[config.mk]
export PLATFORM = ihp-sg13g2
export DESIGN_NAME = hex_digit_entry_encoder_flat
export DESIGN_NICKNAME = d
export VERILOG_FILES = /design/src/rtl/hex_digit_entry_encoder_if.sv /design/src/rtl/hex_digit_entry_encoder.sv /design/src/flat_wrapper.sv
export SDC_FILE = /design/constraint.sdc
export NUM_CORES = 1
export LEC_CHECK = 0
export BUFFER_PORTS_ARGS = -buffer_cell sg13g2_buf_2
export CORE_ASPECT_RATIO = 1.75
export CORE_MARGIN = 20
export CORE_UTILIZATION = 55
export DETAILED_ROUTE_END_ITERATION = 10
export GPL_TIMING_DRIVEN = 0
export PLACE_DENSITY = 0.81
export SYNTH_ARGS = -nofsm -noshare
export SYNTH_HDL_FRONTEND = slang
export SYNTH_SLANG_ARGS = --single-unit
[constraint.sdc]
create_clock -name clk -period 1.8 [get_ports clk]
set_input_delay 0.18 -clock clk [delete_from_list [all_inputs] [get_ports clk]]
set_output_delay 0.18 -clock clk [all_outputs]
set_load 0.03 [all_outputs]
[src/rtl/hex_digit_entry_encoder_if.sv]
// Keypad-to-operand bus: debounced key/control levels in, entered operand and status out.
// Level inputs carry no handshake; the encoder never backpressures the keypad.
interface hex_digit_entry_encoder_if #(
    parameter int WIDTH = 32
);
    logic [3:0]       key_code;
    logic             key_strobe;
    logic             backspace;
    logic             clear;
    logic             commit;
    logic [WIDTH-1:0] binary_number;
    logic [3:0]       digit_count;
    logic             entry_active;
    logic             number_valid;
    logic             overflow;

    modport master (
        output key_code, key_strobe, backspace, clear, commit,
        input  binary_number, digit_count, entry_active, number_valid, overflow
    );

    modport slave (
        input  key_code, key_strobe, backspace, clear, commit,
        output binary_number, digit_count, entry_active, number_valid, overflow
    );
endinterface

[src/rtl/hex_digit_entry_encoder.sv]
// Builds a hex operand from MSD-first keypresses with backspace/clear/commit; 1-cycle latency
// from the sampling edge, no backpressure (coincident lower-priority events are dropped).
module hex_digit_entry_encoder #(
    parameter int MAX_DIGITS = 8,
    parameter int WIDTH      = 4 * MAX_DIGITS
) (
    input  logic                         clk,
    input  logic                         reset_n,
    hex_digit_entry_encoder_if.slave     bus
);

    typedef enum logic [1:0] {
        EMPTY     = 2'd0,
        ENTRY     = 2'd1,
        FULL      = 2'd2,
        COMMITTED = 2'd3
    } state_t;

    localparam logic [3:0] MAX_CNT     = 4'(MAX_DIGITS);
    localparam state_t     FIRST_STATE = (MAX_DIGITS == 1) ? FULL : ENTRY;

    state_t           state;
    logic [WIDTH-1:0] value;
    logic [3:0]       count;
    logic             ovf;
    logic             valid;

    // armed stays low for the first clocked cycle after reset so that levels
    // already high at reset release only load history and never fire an event
    logic             armed;
    logic             hist_key;
    logic             hist_bs;
    logic             hist_clr;
    logic             hist_cmt;

    logic             ev_key;
    logic             ev_bs;
    logic             ev_clr;
    logic             ev_cmt;
    logic [WIDTH+3:0] shifted;
    logic [WIDTH-1:0] shr;
    logic [3:0]       count_inc;

    assign ev_key    = armed & bus.key_strobe & ~hist_key;
    assign ev_bs     = armed & bus.backspace  & ~hist_bs;
    assign ev_clr    = armed & bus.clear      & ~hist_clr;
    assign ev_cmt    = armed & bus.commit     & ~hist_cmt;

    assign shifted   = {value, bus.key_code};
    assign shr       = value >> 4;
    assign count_inc = count + 4'd1;

    always_ff @(posedge clk or negedge reset_n) begin
        if (!reset_n) begin
            state    <= EMPTY;
            value    <= '0;
            count    <= '0;
            ovf      <= 1'b0;
            valid    <= 1'b0;
            armed    <= 1'b0;
            hist_key <= 1'b0;
            hist_bs  <= 1'b0;
            hist_clr <= 1'b0;
            hist_cmt <= 1'b0;
        end else begin
            armed    <= 1'b1;
            hist_key <= bus.key_strobe;
            hist_bs  <= bus.backspace;
            hist_clr <= bus.clear;
            hist_cmt <= bus.commit;
            valid    <= 1'b0;

            if (ev_clr) begin
                value <= '0;
                count <= '0;
                ovf   <= 1'b0;
                state <= EMPTY;
            end else if (ev_cmt) begin
                if (state != COMMITTED) begin
                    state <= COMMITTED;
                    valid <= 1'b1;
                end
            end else if (ev_bs) begin
                if (state == ENTRY || state == FULL) begin
                    value <= shr;
                    ovf   <= 1'b0;
                    if (shr == '0) begin
                        count <= '0;
                        state <= EMPTY;
                    end else begin
                        count <= count - 4'd1;
                        state <= ENTRY;
                    end
                end
            end else if (ev_key) begin
                case (state)
                    EMPTY, COMMITTED: begin
                        // a keypress after commit starts a fresh operand
                        if (state == COMMITTED) begin
                            ovf <= 1'b0;
                        end
                        if (bus.key_code != 4'd0) begin
                            value <= WIDTH'(bus.key_code);
                            count <= 4'd1;
                            state <= FIRST_STATE;
                        end else begin
                            value <= '0;
                            count <= '0;
                            state <= EMPTY;
                        end
                    end
                    ENTRY: begin
                        value <= shifted[WIDTH-1:0];
                        count <= count_inc;
                        state <= (count_inc == MAX_CNT) ? FULL : ENTRY;
                    end
                    FULL: begin
                        ovf <= 1'b1;
                    end
                    default: begin
                        state <= EMPTY;
                    end
                endcase
            end
        end
    end

    assign bus.binary_number = value;
    assign bus.digit_count   = count;
    assign bus.entry_active  = (state == ENTRY) || (state == FULL);
    assign bus.number_valid  = valid;
    assign bus.overflow      = ovf;

endmodule

[src/flat_wrapper.sv]
// flat-port wrapper written by rule: the top's interface ports become plain ports
module hex_digit_entry_encoder_flat 
#(
    parameter int MAX_DIGITS = 8,
    parameter int WIDTH      = 4 * MAX_DIGITS
)
  (clk, reset_n, bus_key_code, bus_key_strobe, bus_backspace, bus_clear, bus_commit, bus_binary_number, bus_digit_count, bus_entry_active, bus_number_valid, bus_overflow);
  hex_digit_entry_encoder_if #(.WIDTH(WIDTH)) bus_i ();
  input  logic clk;
  input  logic reset_n;
  input wire logic [$bits(bus_i.key_code)-1:0] bus_key_code;
  input wire logic [$bits(bus_i.key_strobe)-1:0] bus_key_strobe;
  input wire logic [$bits(bus_i.backspace)-1:0] bus_backspace;
  input wire logic [$bits(bus_i.clear)-1:0] bus_clear;
  input wire logic [$bits(bus_i.commit)-1:0] bus_commit;
  output wire logic [$bits(bus_i.binary_number)-1:0] bus_binary_number;
  output wire logic [$bits(bus_i.digit_count)-1:0] bus_digit_count;
  output wire logic [$bits(bus_i.entry_active)-1:0] bus_entry_active;
  output wire logic [$bits(bus_i.number_valid)-1:0] bus_number_valid;
  output wire logic [$bits(bus_i.overflow)-1:0] bus_overflow;
  assign bus_i.key_code = bus_key_code;
  assign bus_i.key_strobe = bus_key_strobe;
  assign bus_i.backspace = bus_backspace;
  assign bus_i.clear = bus_clear;
  assign bus_i.commit = bus_commit;
  assign bus_binary_number = bus_i.binary_number;
  assign bus_digit_count = bus_i.digit_count;
  assign bus_entry_active = bus_i.entry_active;
  assign bus_number_valid = bus_i.number_valid;
  assign bus_overflow = bus_i.overflow;
  hex_digit_entry_encoder #(.MAX_DIGITS(MAX_DIGITS), .WIDTH(WIDTH)) u_core (.clk(clk), .reset_n(reset_n), .bus(bus_i));
endmodule
# Word level (Yosys, flattened, before mapping)
# Cells that the tools add are included.
# totals
register_bits,45
wordCells,82
out_inout_bits,39
inputBits,10
# op_classes
add_sub_neg,2
muxes,35
n_reduce_logical,13
n_bitwise,12
eq_ne,10
# ops
operator,count
2-to-1 mux 32 bit,5
one-hot mux 32 bit (2 select lines),1
logical NOT 32 bit,1
2-to-1 mux 4 bit,7
nonzero test 4 bit,4
2-to-1 mux 2 bit,7
2-to-1 mux 1 bit,12
AND 1 bit,8
one-hot mux 4 bit (2 select lines),1
AND reduction 4 bit,2
AND reduction 5 bit,1
nonzero test 5 bit,1
"adder 4 x 1 -> 4 bit, second input constant",1
"equality test 2 bit, second input constant",2
"equality test 4 bit, second input constant",1
"inequality test 4 x 1 -> 1 bit, second input constant",1
"inequality test 4 bit, second input constant",1
NOT 1 bit,4
one-hot mux 2 bit (2 select lines),1
"subtractor 4 x 1 -> 4 bit, second input constant",1
"inequality test 3 x 2 -> 1 bit, second input constant",1
"inequality test 3 bit, second input constant",1
nonzero test 3 bit,1
"equality test 2 x 1 -> 1 bit, second input constant",1
6 further kinds,6

# Logic depth before layout (Yosys ltp)
# Gate-level depths: netlist of the first run.
# depth
ltp_word,8
depth_mapped,9

# Least setup slack after synthesis of the first run
# OpenSTA, ideal clock, no wires.
# synth_path
kind,flip-flop to flip-flop
startpoint,reg u_core.value[5] (netlist: u_core.bus.binary_number[5])
endpoint,reg u_core.state[0]
stages_incl_launch_ff,7
path_buffers,1
required_time_ns,1.678
setup_slack_ns,0.641
arrival_time_ns,1.036
cell_sequence,dfrbpq_1 -> nor4_1 -> nand4_1 -> or2_1 -> buf_1 -> a221oi_1 -> o21ai_1
# synth_between
elab_chain_cells,6
# synth_rtl
element,line_no,rtl
"start, declared",hex_digit_entry_encoder.sv:23,logic [WIDTH-1:0] value;
"start signal, assigned",hex_digit_entry_encoder.sv:85,value <= shr;
"start signal, assigned",hex_digit_entry_encoder.sv:103,value <= WIDTH'(bus.key_code);
"start signal, assigned",hex_digit_entry_encoder.sv:113,value <= shifted[WIDTH-1:0];
logical NOT 32 bit,hex_digit_entry_encoder.sv:87,if (shr == '0) begin
2-to-1 mux 1 bit,hex_digit_entry_encoder.sv:87,
2-to-1 mux 2 bit,hex_digit_entry_encoder.sv:84,if (state == ENTRY || state == FULL) begin
2-to-1 mux 2 bit,hex_digit_entry_encoder.sv:83,end else if (ev_bs) begin
2-to-1 mux 2 bit,hex_digit_entry_encoder.sv:78,end else if (ev_cmt) begin
2-to-1 mux 2 bit,hex_digit_entry_encoder.sv:73,if (ev_clr) begin
"end signal, assigned",hex_digit_entry_encoder.sv:115,state <= (count_inc == MAX_CNT) ? FULL : ENTRY;
"end, declared",hex_digit_entry_encoder.sv:22,state_t state;
# No other way between the ends. The select of a mux whose other input is x is not followed.
# A chain may end at the register's enable or synchronous reset.

# Worst setup path in the final report of the first run
# layout_path
startpoint,reg u_core.armed
endpoint,reg u_core.value[8] (netlist: u_core.bus.binary_number[8])
# layout_between
elab_chain_cells,5
# layout_rtl
element,line_no,rtl
"start, declared",hex_digit_entry_encoder.sv:30,logic armed;
"start signal, assigned",hex_digit_entry_encoder.sv:60,armed <= 1'b0;
"start signal, assigned",hex_digit_entry_encoder.sv:66,armed <= 1'b1;
AND 1 bit (2 in a row),hex_digit_entry_encoder.sv:45,assign ev_bs = armed & bus.backspace & ~hist_bs;
2-to-1 mux 32 bit,hex_digit_entry_encoder.sv:83,
2-to-1 mux 32 bit,hex_digit_entry_encoder.sv:78,
2-to-1 mux 32 bit,hex_digit_entry_encoder.sv:73,
# Parallel ways exist; a longest one is shown, timed or not. The select of a mux whose other input is x is not followed.

==> results.yml, run 1 <==
status:
  outcome: "finished, final reports clean"
critical_path:
  end_kind: "flip-flop"
  required_ns: 1.91
  worstPathArrival_ns: 1.80
  r2r_slack_ns: 0.11
  r2r_end: "u_core.bus.binary_number[8]"
  worstPathMaxFanout: 8
  r2r_start: "u_core.armed"
  reg2reg_depth: 12
  worstSetupPathType: "reg2reg"
  cp-start-kind: "flip-flop"
placed_design:
  place_worst_setup_slack_ns: -0.247
  place_area_sq_um: 4880
  gp_congestion: 0.526
  post-dp-hpwl_mm: 8.31
  io_buffers: 48
synthesis:
  yosysUniqueCellTypes: 30
  synth.ff_latch_count: 45
  synthCells: 257
  yosysSeqAreaShare: 0.517
  syn_area_sq_um: 4260
  synth.avg_cell_area_sq_um: 16.6
  synth_warnings: 1
  yosys_most_used_dff: "dfrbpq_1"
  synth_nets: 267
power:
  powerDensity_nw_per_um2: 675
  ir_drop_mv: 8.95
  power.static_leakage_uw: 0.181
final_layout:
  fin_util: 0.672
  final_common_cell: "buf_2"
  fin_area_sq_um: 5050
  diodes: 0
  syn_to_final_growth_pct: 18.5
  n_fill_cell: 385
  fin_nets: 351
  mostFrequentLayoutCells: "buf_2, dfrbpq_1, nor2_1, buf_1, a21oi_1"
  drive_gt1_frac: 0.231
timing:
  period_minus_slack_ns: 1.69
  worst_pin_slew_ns: 0.247
  hold_ws_ns: 0.0393
  setup_slack_ns: 0.110
  skew_ns: 0.00375
  rsz0062_at_grt: "no"
  slew_violations: 0
  slew_headroom: 0.902
  setup_violations: 0
  timing.setup.tns_ns: 0
  fmax_mhz: 592
  drv_fanout: 0
  hold_viol: 0
  period_share: 0.939
global_route:
  grt_start_max_net_pins: 9
  antenna_found_initial: 0
  grt_pass1_vias: 2254
  grt_pass1_wl_mm: 15.9
  grt_overflow: 0
  track_usage: 0.0912
cts:
  clock_sinks: 45
  cts-hold-fix-buffers: 0
  clockBufferDepth: 2
  h-tree-depth: 3
  cts_tree: "done"
  numCtsBuffers: 9
  postCtsSetupRepairBufs: 0
  root_buffer: "buf_4"
  clkTransAtPathRegs_ns: 0.05
  clk_latency_ns: 0.23
die:
  die_w_microns: 107
  tap_cells: 0
  top_level_ports: 49
  design.die.area_sq_um: 16700
  rows: 30
  core_area_sq_um: 7510
  die_y_microns: 156
  initial_core_util: 0.567
worst_hold_path:
  min_to: "u_core.hist_key"
  hold_path_class: "in2reg"
  min_path_cells: 1
  min_from: "bus_key_strobe"
detailed_routing:
  vias_per_cell: 6.83
  highest_layer: "Metal5"
  wl_metal2_mm: 5.55
  drc_errors: 0
  via_count: 2337
  wl_per_cell_microns: 31.0
  metal3_length_mm: 3.80
  wirelength_mm: 10.6
  dr.pass1.iters: 4
  detail-route-antenna-nets: 0
  metal4_length_mm: 1.23
  drt_iter0_drc: 279
flow_run:
  max_cap_viol_count: 0
Yosys cell counts (5+ instances only):
library cell / instances / area [sq um]
nand3_1: 13 / 118
buf_1: 7 / 50.8
nor2_1: 35 / 254
a221oi_1: 7 / 102
a22oi_1: 25 / 271
o21ai_1: 16 / 145
nand2_1: 5 / 36.3
nand2b_1: 5 / 45.4
a21oi_1: 27 / 245
inv_1: 15 / 81.6
dfrbpq_1: 45 / 2200
buf_2: 7 / 63.5
nor4_1: 8 / 87.1
buf_8: 5 / 118
nand4_1: 5 / 54.4
routing by layer:
layer | track usage | vias to the layer above
Metal1 | - | 1128
Metal2 | 0.260 | 1075
Metal3 | 0.112 | 131
Metal4 | 0.0120 | 3
Metal5 | 0 | -
kinds of logic (layout without fill, tap and decap cells):
logic type	count (synthesis)	in the layout	share of synthesized area
other cells	1	1	0.00170
mux	4	4	0.0170
flops	45	45	0.517
simple gates	92	92	0.192
xor+xnor	1	1	0.00341
compound gates	78	78	0.188
buf+inv	36	121	0.0805
sequential cells by signal, indices dropped and copies added (netlist names):
signal,count
u_core.bus.overflow,1
u_core.hist_clr,1
u_core.bus.number_valid,1
u_core.state,2
u_core.armed,1
u_core.bus.digit_count,4
u_core.hist_key,1
u_core.hist_bs,1
u_core.hist_cmt,1
u_core.bus.binary_number,32
final cells by class:
class,instances,area [sq um],area share
tie,1,7.26,0.00144
buffer,21,261,0.0517
multi-input combinational,175,1710,0.339
sequential,45,2200,0.437
inverter,15,81.6,0.0162
clock buffer,9,131,0.0259
clock inverter,3,16.3,0.00323
timing repair buffer,73,635,0.126
what timing repair did:
item,in CTS,in global routing
resized for setup,4,3
hold endpoints to repair,0,0
setup endpoints to repair,19,8
pin swaps,0,1
power by group:
group	total, uW	switching (uW)	internal [uW]
logic	1040	660	381
clock network	414	225	189
registers	1960	239	1720
total	3410	1120	2290
through the flow:
| step | total power, uW | std cells |
|---|---|---|
| floorplan | 2540 | 257 |
| global placement | 2940 | 305 |
| detailed placement | 3000 | 330 |
| CTS | 3410 | 342 |
| global route | 3550 | 342 |
| finish | 3410 | 342 |
how the worst max path moves through the flow:
stage,from,endpoint,cells after the start
global placement,u_core.state[0],u_core.bus.binary_number[25],6
floorplan,u_core.bus.binary_number[5],u_core.state[0],6
CTS,u_core.armed,u_core.bus.binary_number[26],12
global route,u_core.armed,u_core.bus.binary_number[26],11
detailed placement,u_core.armed,u_core.bus.binary_number[26],12
finish,u_core.armed,u_core.bus.binary_number[8],12
worst max-delay path, cell delays in order (launching register included):
cell and delay, ns:
dfrbpq_1 0.19, buf_8 0.07, buf_2 0.11, nand3b_1 0.14, nand2b_1 0.13, a221oi_1 0.15
buf_4 0.15, buf_4 0.13, buf_8 0.09, buf_2 0.12, buf_8 0.10, buf_4 0.11
a21oi_1 0.07
Note: power is estimated with default switching activity, not from simulation.
==> run 2: changes to the inputs <==
RECOVER_POWER = 50   (was unset)
==> run 2 against run 1 <==
Routed wire length about the same. Sequential cell count unchanged. Die area unchanged. Critical path type unchanged. Highest routed layer is now Metal4. First-iteration DRC count up 7.2%. Sequential power about the same. Via count up 0.51%. Clock power about the same. Power down 1.3%.
==> results.yml, run 2 (synthesized netlist as in run 1, its figures left out) <==
cts:
  clockBufferDepth: 2
  postCtsSetupRepairBufs: 0
  cts_tree: "done"
  clock_sinks: 45
  root_buffer: "buf_4"
  h-tree-depth: 3
  cts-hold-fix-buffers: 0
  numCtsBuffers: 9
  clkTransAtPathRegs_ns: 0.05
  clk_latency_ns: 0.23
worst_hold_path:
  min_from: "bus_key_strobe"
  min_path_cells: 1
  hold_path_class: "in2reg"
  min_to: "u_core.hist_key"
die:
  tap_cells: 0
  initial_core_util: 0.567
  core_area_sq_um: 7510
  design.die.area_sq_um: 16700
  top_level_ports: 49
  rows: 30
  die_y_microns: 156
  die_w_microns: 107
placed_design:
  gp_congestion: 0.526
  place_area_sq_um: 4880
  io_buffers: 48
  dpl.cell_count: 330
  place_worst_setup_slack_ns: -0.247
  post-dp-hpwl_mm: 8.31
global_route:
  track_usage: 0.0912
  grt_overflow: 0
  antenna_found_initial: 0
  grt_pass1_wl_mm: 15.9
  grt_start_max_net_pins: 9
  grt_pass1_vias: 2254
detailed_routing:
  wl_per_cell_microns: 31.0
  drt_iter0_drc: 299
  detail-route-antenna-nets: 0
  via_count: 2349
  metal3_length_mm: 3.89
  metal4_length_mm: 1.31
  wl_metal2_mm: 5.40
  dr.pass1.iters: 4
  highest_layer: "Metal4"
  wirelength_mm: 10.6
  drc_errors: 0
  vias_per_cell: 6.87
critical_path:
  r2r_start: "u_core.armed"
  reg2reg_depth: 12
  worstPathMaxFanout: 8
  cp-start-kind: "flip-flop"
  max_stage_delay_ns: 0.19
  required_ns: 1.91
  path_cells: "buf_8, buf_2, nand3b_1, nand2b_1, a221oi_1, buf_4, buf_4, buf_8, buf_2, buf_8, buf_4, a21oi_2"
  worstPathArrival_ns: 1.80
  end_kind: "flip-flop"
  cp_slowest_cell: "dfrbpq_1"
  worstSetupPathType: "reg2reg"
  r2r_end: "u_core.bus.binary_number[26]"
  crit_buf_inv: 8
  cp_top_family: "buffers and inverters"
  r2r_slack_ns: 0.11
power:
  internal_power_uw: 2240
  clkPwrFrac: 0.123
  combPwrFrac: 0.296
  ir_drop_mv: 8.83
  power.static_leakage_uw: 0.180
  switchingPower_uw: 1120
  power_frac_seq: 0.581
  switching_share: 0.334
  powerDensity_nw_per_um2: 675
final_layout:
  fin_area_sq_um: 4990
  drive_gt1_frac: 0.132
  fin_nets: 351
  fin_util: 0.664
  mostFrequentLayoutCells: "buf_1, dfrbpq_1, nor2_1, a21oi_1, a22oi_1"
  instances_no_fill: 342
  largest_reg_flops: 32
  diodes: 0
  final_common_cell: "buf_1"
  syn_to_final_growth_pct: 17.0
status:
  outcome: "finished, final reports clean"
timing:
  fmax_mhz: 592
  rsz0062_at_grt: "no"
  skew_ns: 0.00351
  period_share: 0.938
  slew_headroom: 0.901
  slew_violations: 0
  setup_slack_ns: 0.112
  worst_pin_slew_ns: 0.247
  hold_viol: 0
  drv_fanout: 0
  period_minus_slack_ns: 1.69
  setup_violations: 0
flow_run:
  max_cap_viol_count: 0
## run 2: what timing repair did
action                     CTS  global route
pin swaps                    0             1
gates resized for setup      4             3
setup endpoints to repair   19             8
## run 2: cell type report
| cell class | count | area (sq um) |
|---|---|---|
| fillers | 399 | 2520 |
| flip-flops and latches | 45 | 2200 |
| multi-input cells | 175 | 1710 |
| repair buffers | 73 | 573 |
| plain buffers | 21 | 261 |
| clock buffers | 9 | 131 |
| inverters | 15 | 81.6 |
| clock inverters | 3 | 16.3 |
| tie cells | 1 | 7.26 |
## run 2: worst max-delay path by stage
stage,from,end,slack [ns],cells after the start
6_report,u_core.armed,u_core.bus.binary_number[26],0.11,12
5_1_grt,u_core.armed,u_core.bus.binary_number[26],0.03,11
4_1_cts,u_core.armed,u_core.bus.binary_number[26],0.03,12
3_5_place_dp,u_core.armed,u_core.bus.binary_number[26],-0.25,12
3_3_place_gp,u_core.state[0],u_core.bus.binary_number[25],0.52,6
2_1_floorplan,u_core.bus.binary_number[5],u_core.state[0],0.64,6
## run 2: power by group through the flow
stage          combinational [uW]  clock [uW]  sequential (uW)
3_5_place_dp                 1030           0             1970
6_report                      995         415             1960
3_3_place_gp                  974           0             1960
4_1_cts                      1040         419             1950
5_1_grt                      1080         449             1990
2_1_floorplan                 402           0             2140
## run 2: metal layers
layer,up-vias,GRT usage
Metal1,1132,-
Metal2,1069,0.260
Metal3,148,0.112
Metal4,0,0.0120
Metal5,-,0
## run 2: through the flow
stage	total power, uW	setup TNS (ns)	hold WS [ns]
floorplan	2540	0	0.212
global placement	2940	0	0.279
detailed placement	3000	-1.96	0.279
CTS	3410	0	0.0259
global route	3510	0	0.0125
finish	3370	0	0.0423
==> run 3: changes to the inputs <==
CORE_UTILIZATION = 38   (was 55)
PLACE_DENSITY = unset   (was 0.81)
RECOVER_POWER = 25   (was 50)
==> run 3 against run 2 <==
Largest power group unchanged. Design area rose by 0.98%. Clock-buffer cell count is the same. Die area is 30% higher. Routed wire length increased by 3.7%. Non-clock buffer count did not move. Register-to-register slack barely moved. Combinational power up 4%. First-iteration DRC count shrank 40%. Setup slack got worse by 0.011 ns.
==> results.yml, run 3 (synthesized netlist as in run 1, its figures left out) <==
die:
  rows: 36
  top_level_ports: 49
  core_area_sq_um: 10800
  die_w_microns: 120
  initial_core_util: 0.393
  design.die.area_sq_um: 21600
  tap_cells: 0
  die_y_microns: 180
critical_path:
  worstSetupPathType: "reg2reg"
  path_cells: "buf_8, buf_2, nand3b_1, buf_2, nor2_2, a221oi_1, buf_4, buf_4, buf_8, buf_2, buf_8, buf_2, a21oi_1"
  r2r_slack_ns: 0.10
  worst_path_most_repeated_cell: "buf_2"
  crit_buf_inv: 9
  reg2reg_depth: 13
  cp-start-kind: "flip-flop"
  cp_slowest_cell: "dfrbpq_1"
  r2r_start: "u_core.armed"
  worstPathArrival_ns: 1.81
  required_ns: 1.91
  cp_top_family: "buffers and inverters"
  worstPathMaxFanout: 8
  r2r_end: "u_core.bus.binary_number[10]"
  end_kind: "flip-flop"
  max_stage_delay_ns: 0.19
final_layout:
  drive_gt1_frac: 0.222
  syn_to_final_growth_pct: 18.2
  largest_reg_flops: 32
  fin_nets: 351
  fin_area_sq_um: 5040
  fin_util: 0.465
  mostFrequentLayoutCells: "buf_2, dfrbpq_1, nor2_1, buf_1, a21oi_1"
  diodes: 0
  final_common_cell: "buf_2"
global_route:
  grt_start_max_net_pins: 9
  antenna_found_initial: 0
  grt_overflow: 0
  track_usage: 0.0728
  grt_pass1_wl_mm: 16.8
  grt_pass1_vias: 2321
cts:
  clock_sinks: 45
  root_buffer: "buf_4"
  clk_latency_ns: 0.24
  numCtsBuffers: 9
  cts_tree: "done"
  h-tree-depth: 3
  clkTransAtPathRegs_ns: 0.05
  cts-hold-fix-buffers: 0
  clockBufferDepth: 2
detailed_routing:
  vias_per_cell: 6.79
  wirelength_mm: 11.0
  drt_iter0_drc: 180
  drc_errors: 0
  via_count: 2323
  dr.pass1.iters: 4
  wl_per_cell_microns: 32.1
  detail-route-antenna-nets: 0
placed_design:
  gp_congestion: 0.515
  post-dp-hpwl_mm: 8.68
  place_area_sq_um: 4870
  io_buffers: 48
  place_worst_setup_slack_ns: -0.301
timing:
  hold_viol: 0
  skew_ns: 0.00736
  period_share: 0.944
  slew_headroom: 0.892
  rsz0062_at_grt: "no"
  setup_violations: 0
  worst_pin_slew_ns: 0.272
  drv_fanout: 0
  slew_violations: 0
  fmax_mhz: 588
  setup_slack_ns: 0.101
  timing.setup.tns_ns: 0
  period_minus_slack_ns: 1.70
power:
  power.static_leakage_uw: 0.388
  ir_drop_mv: 7.44
  powerDensity_nw_per_um2: 677
flow_run:
  max_cap_viol_count: 0
worst_hold_path:
  min_from: "bus_key_strobe"
  hold_path_class: "in2reg"
  min_to: "u_core.hist_key"
  min_path_cells: 1
status:
  outcome: "finished, final reports clean"
-- run 3: cell types whose count changed in the layout (fill, tap and decap cells not counted) --
cell,change
a21oi_2,-1
buf_1,-31
nor2b_1,-1
a21oi_1,+1
buf_2,+32
nor2b_2,+1
buf_4,-1
-- run 3: worst max path at each step --
stage,from,endpoint,slack (ns),cells after the start
2_1_floorplan,u_core.bus.binary_number[5],u_core.state[0],0.64,6
3_3_place_gp,u_core.state[0],u_core.bus.binary_number[31],0.48,6
3_5_place_dp,u_core.armed,u_core.bus.binary_number[10],-0.30,12
4_1_cts,u_core.armed,u_core.bus.binary_number[10],0.04,13
5_1_grt,u_core.armed,u_core.bus.binary_number[10],0.003,13
6_report,u_core.armed,u_core.bus.binary_number[10],0.10,13
-- run 3: stage by stage --
stage               total power [uW]  hold slack [ns]  std cells
global route                    3590         0.000274        342
detailed placement              3010            0.279        329
global placement                2960            0.279        305
finish                          3410           0.0319        342
floorplan                       2540            0.212        257
CTS                             3430           0.0189        342
-- run 3: final cells by class --
class / count / area [sq um]
inverters: 15 / 81.6
multi-input cells: 175 / 1710
flip-flops and latches: 45 / 2200
clock buffers: 9 / 131
clock inverters: 3 / 16.3
tie cells: 1 / 7.26
fillers: 668 / 5810
repair buffers: 73 / 624
plain buffers: 21 / 261
-- run 3: report_power, final --
part           internal (uW)  switching, uW  total, uW
Combinational            380            653       1030
Clock                    189            232        421
Sequential              1720            238       1950
-- run 3: routing by layer --
layer | part of all wire | track usage | wire length [microns]
Metal2 | 0.53 | 0.201 | 5880
Metal5 | 0 | 0 | 0
Metal4 | 0.089 | 0.00727 | 974
Metal3 | 0.38 | 0.0953 | 4140
-- run 3: worst reg2reg max path: stages (launching register included) --
cell	delay [ns]
dfrbpq_1	0.19
buf_8	0.08
buf_2	0.11
nand3b_1	0.06
buf_2	0.11
nor2_2	0.05
a221oi_1	0.16
buf_4	0.13
buf_4	0.13
buf_8	0.09
buf_2	0.13
buf_8	0.11
buf_2	0.13
a21oi_1	0.09
-- run 3: timing repair --
item	CTS	global route
gates resized for setup	4	3
endpoints found under the setup margin	30	15
setup buffers	1	0
pin swaps	1	0
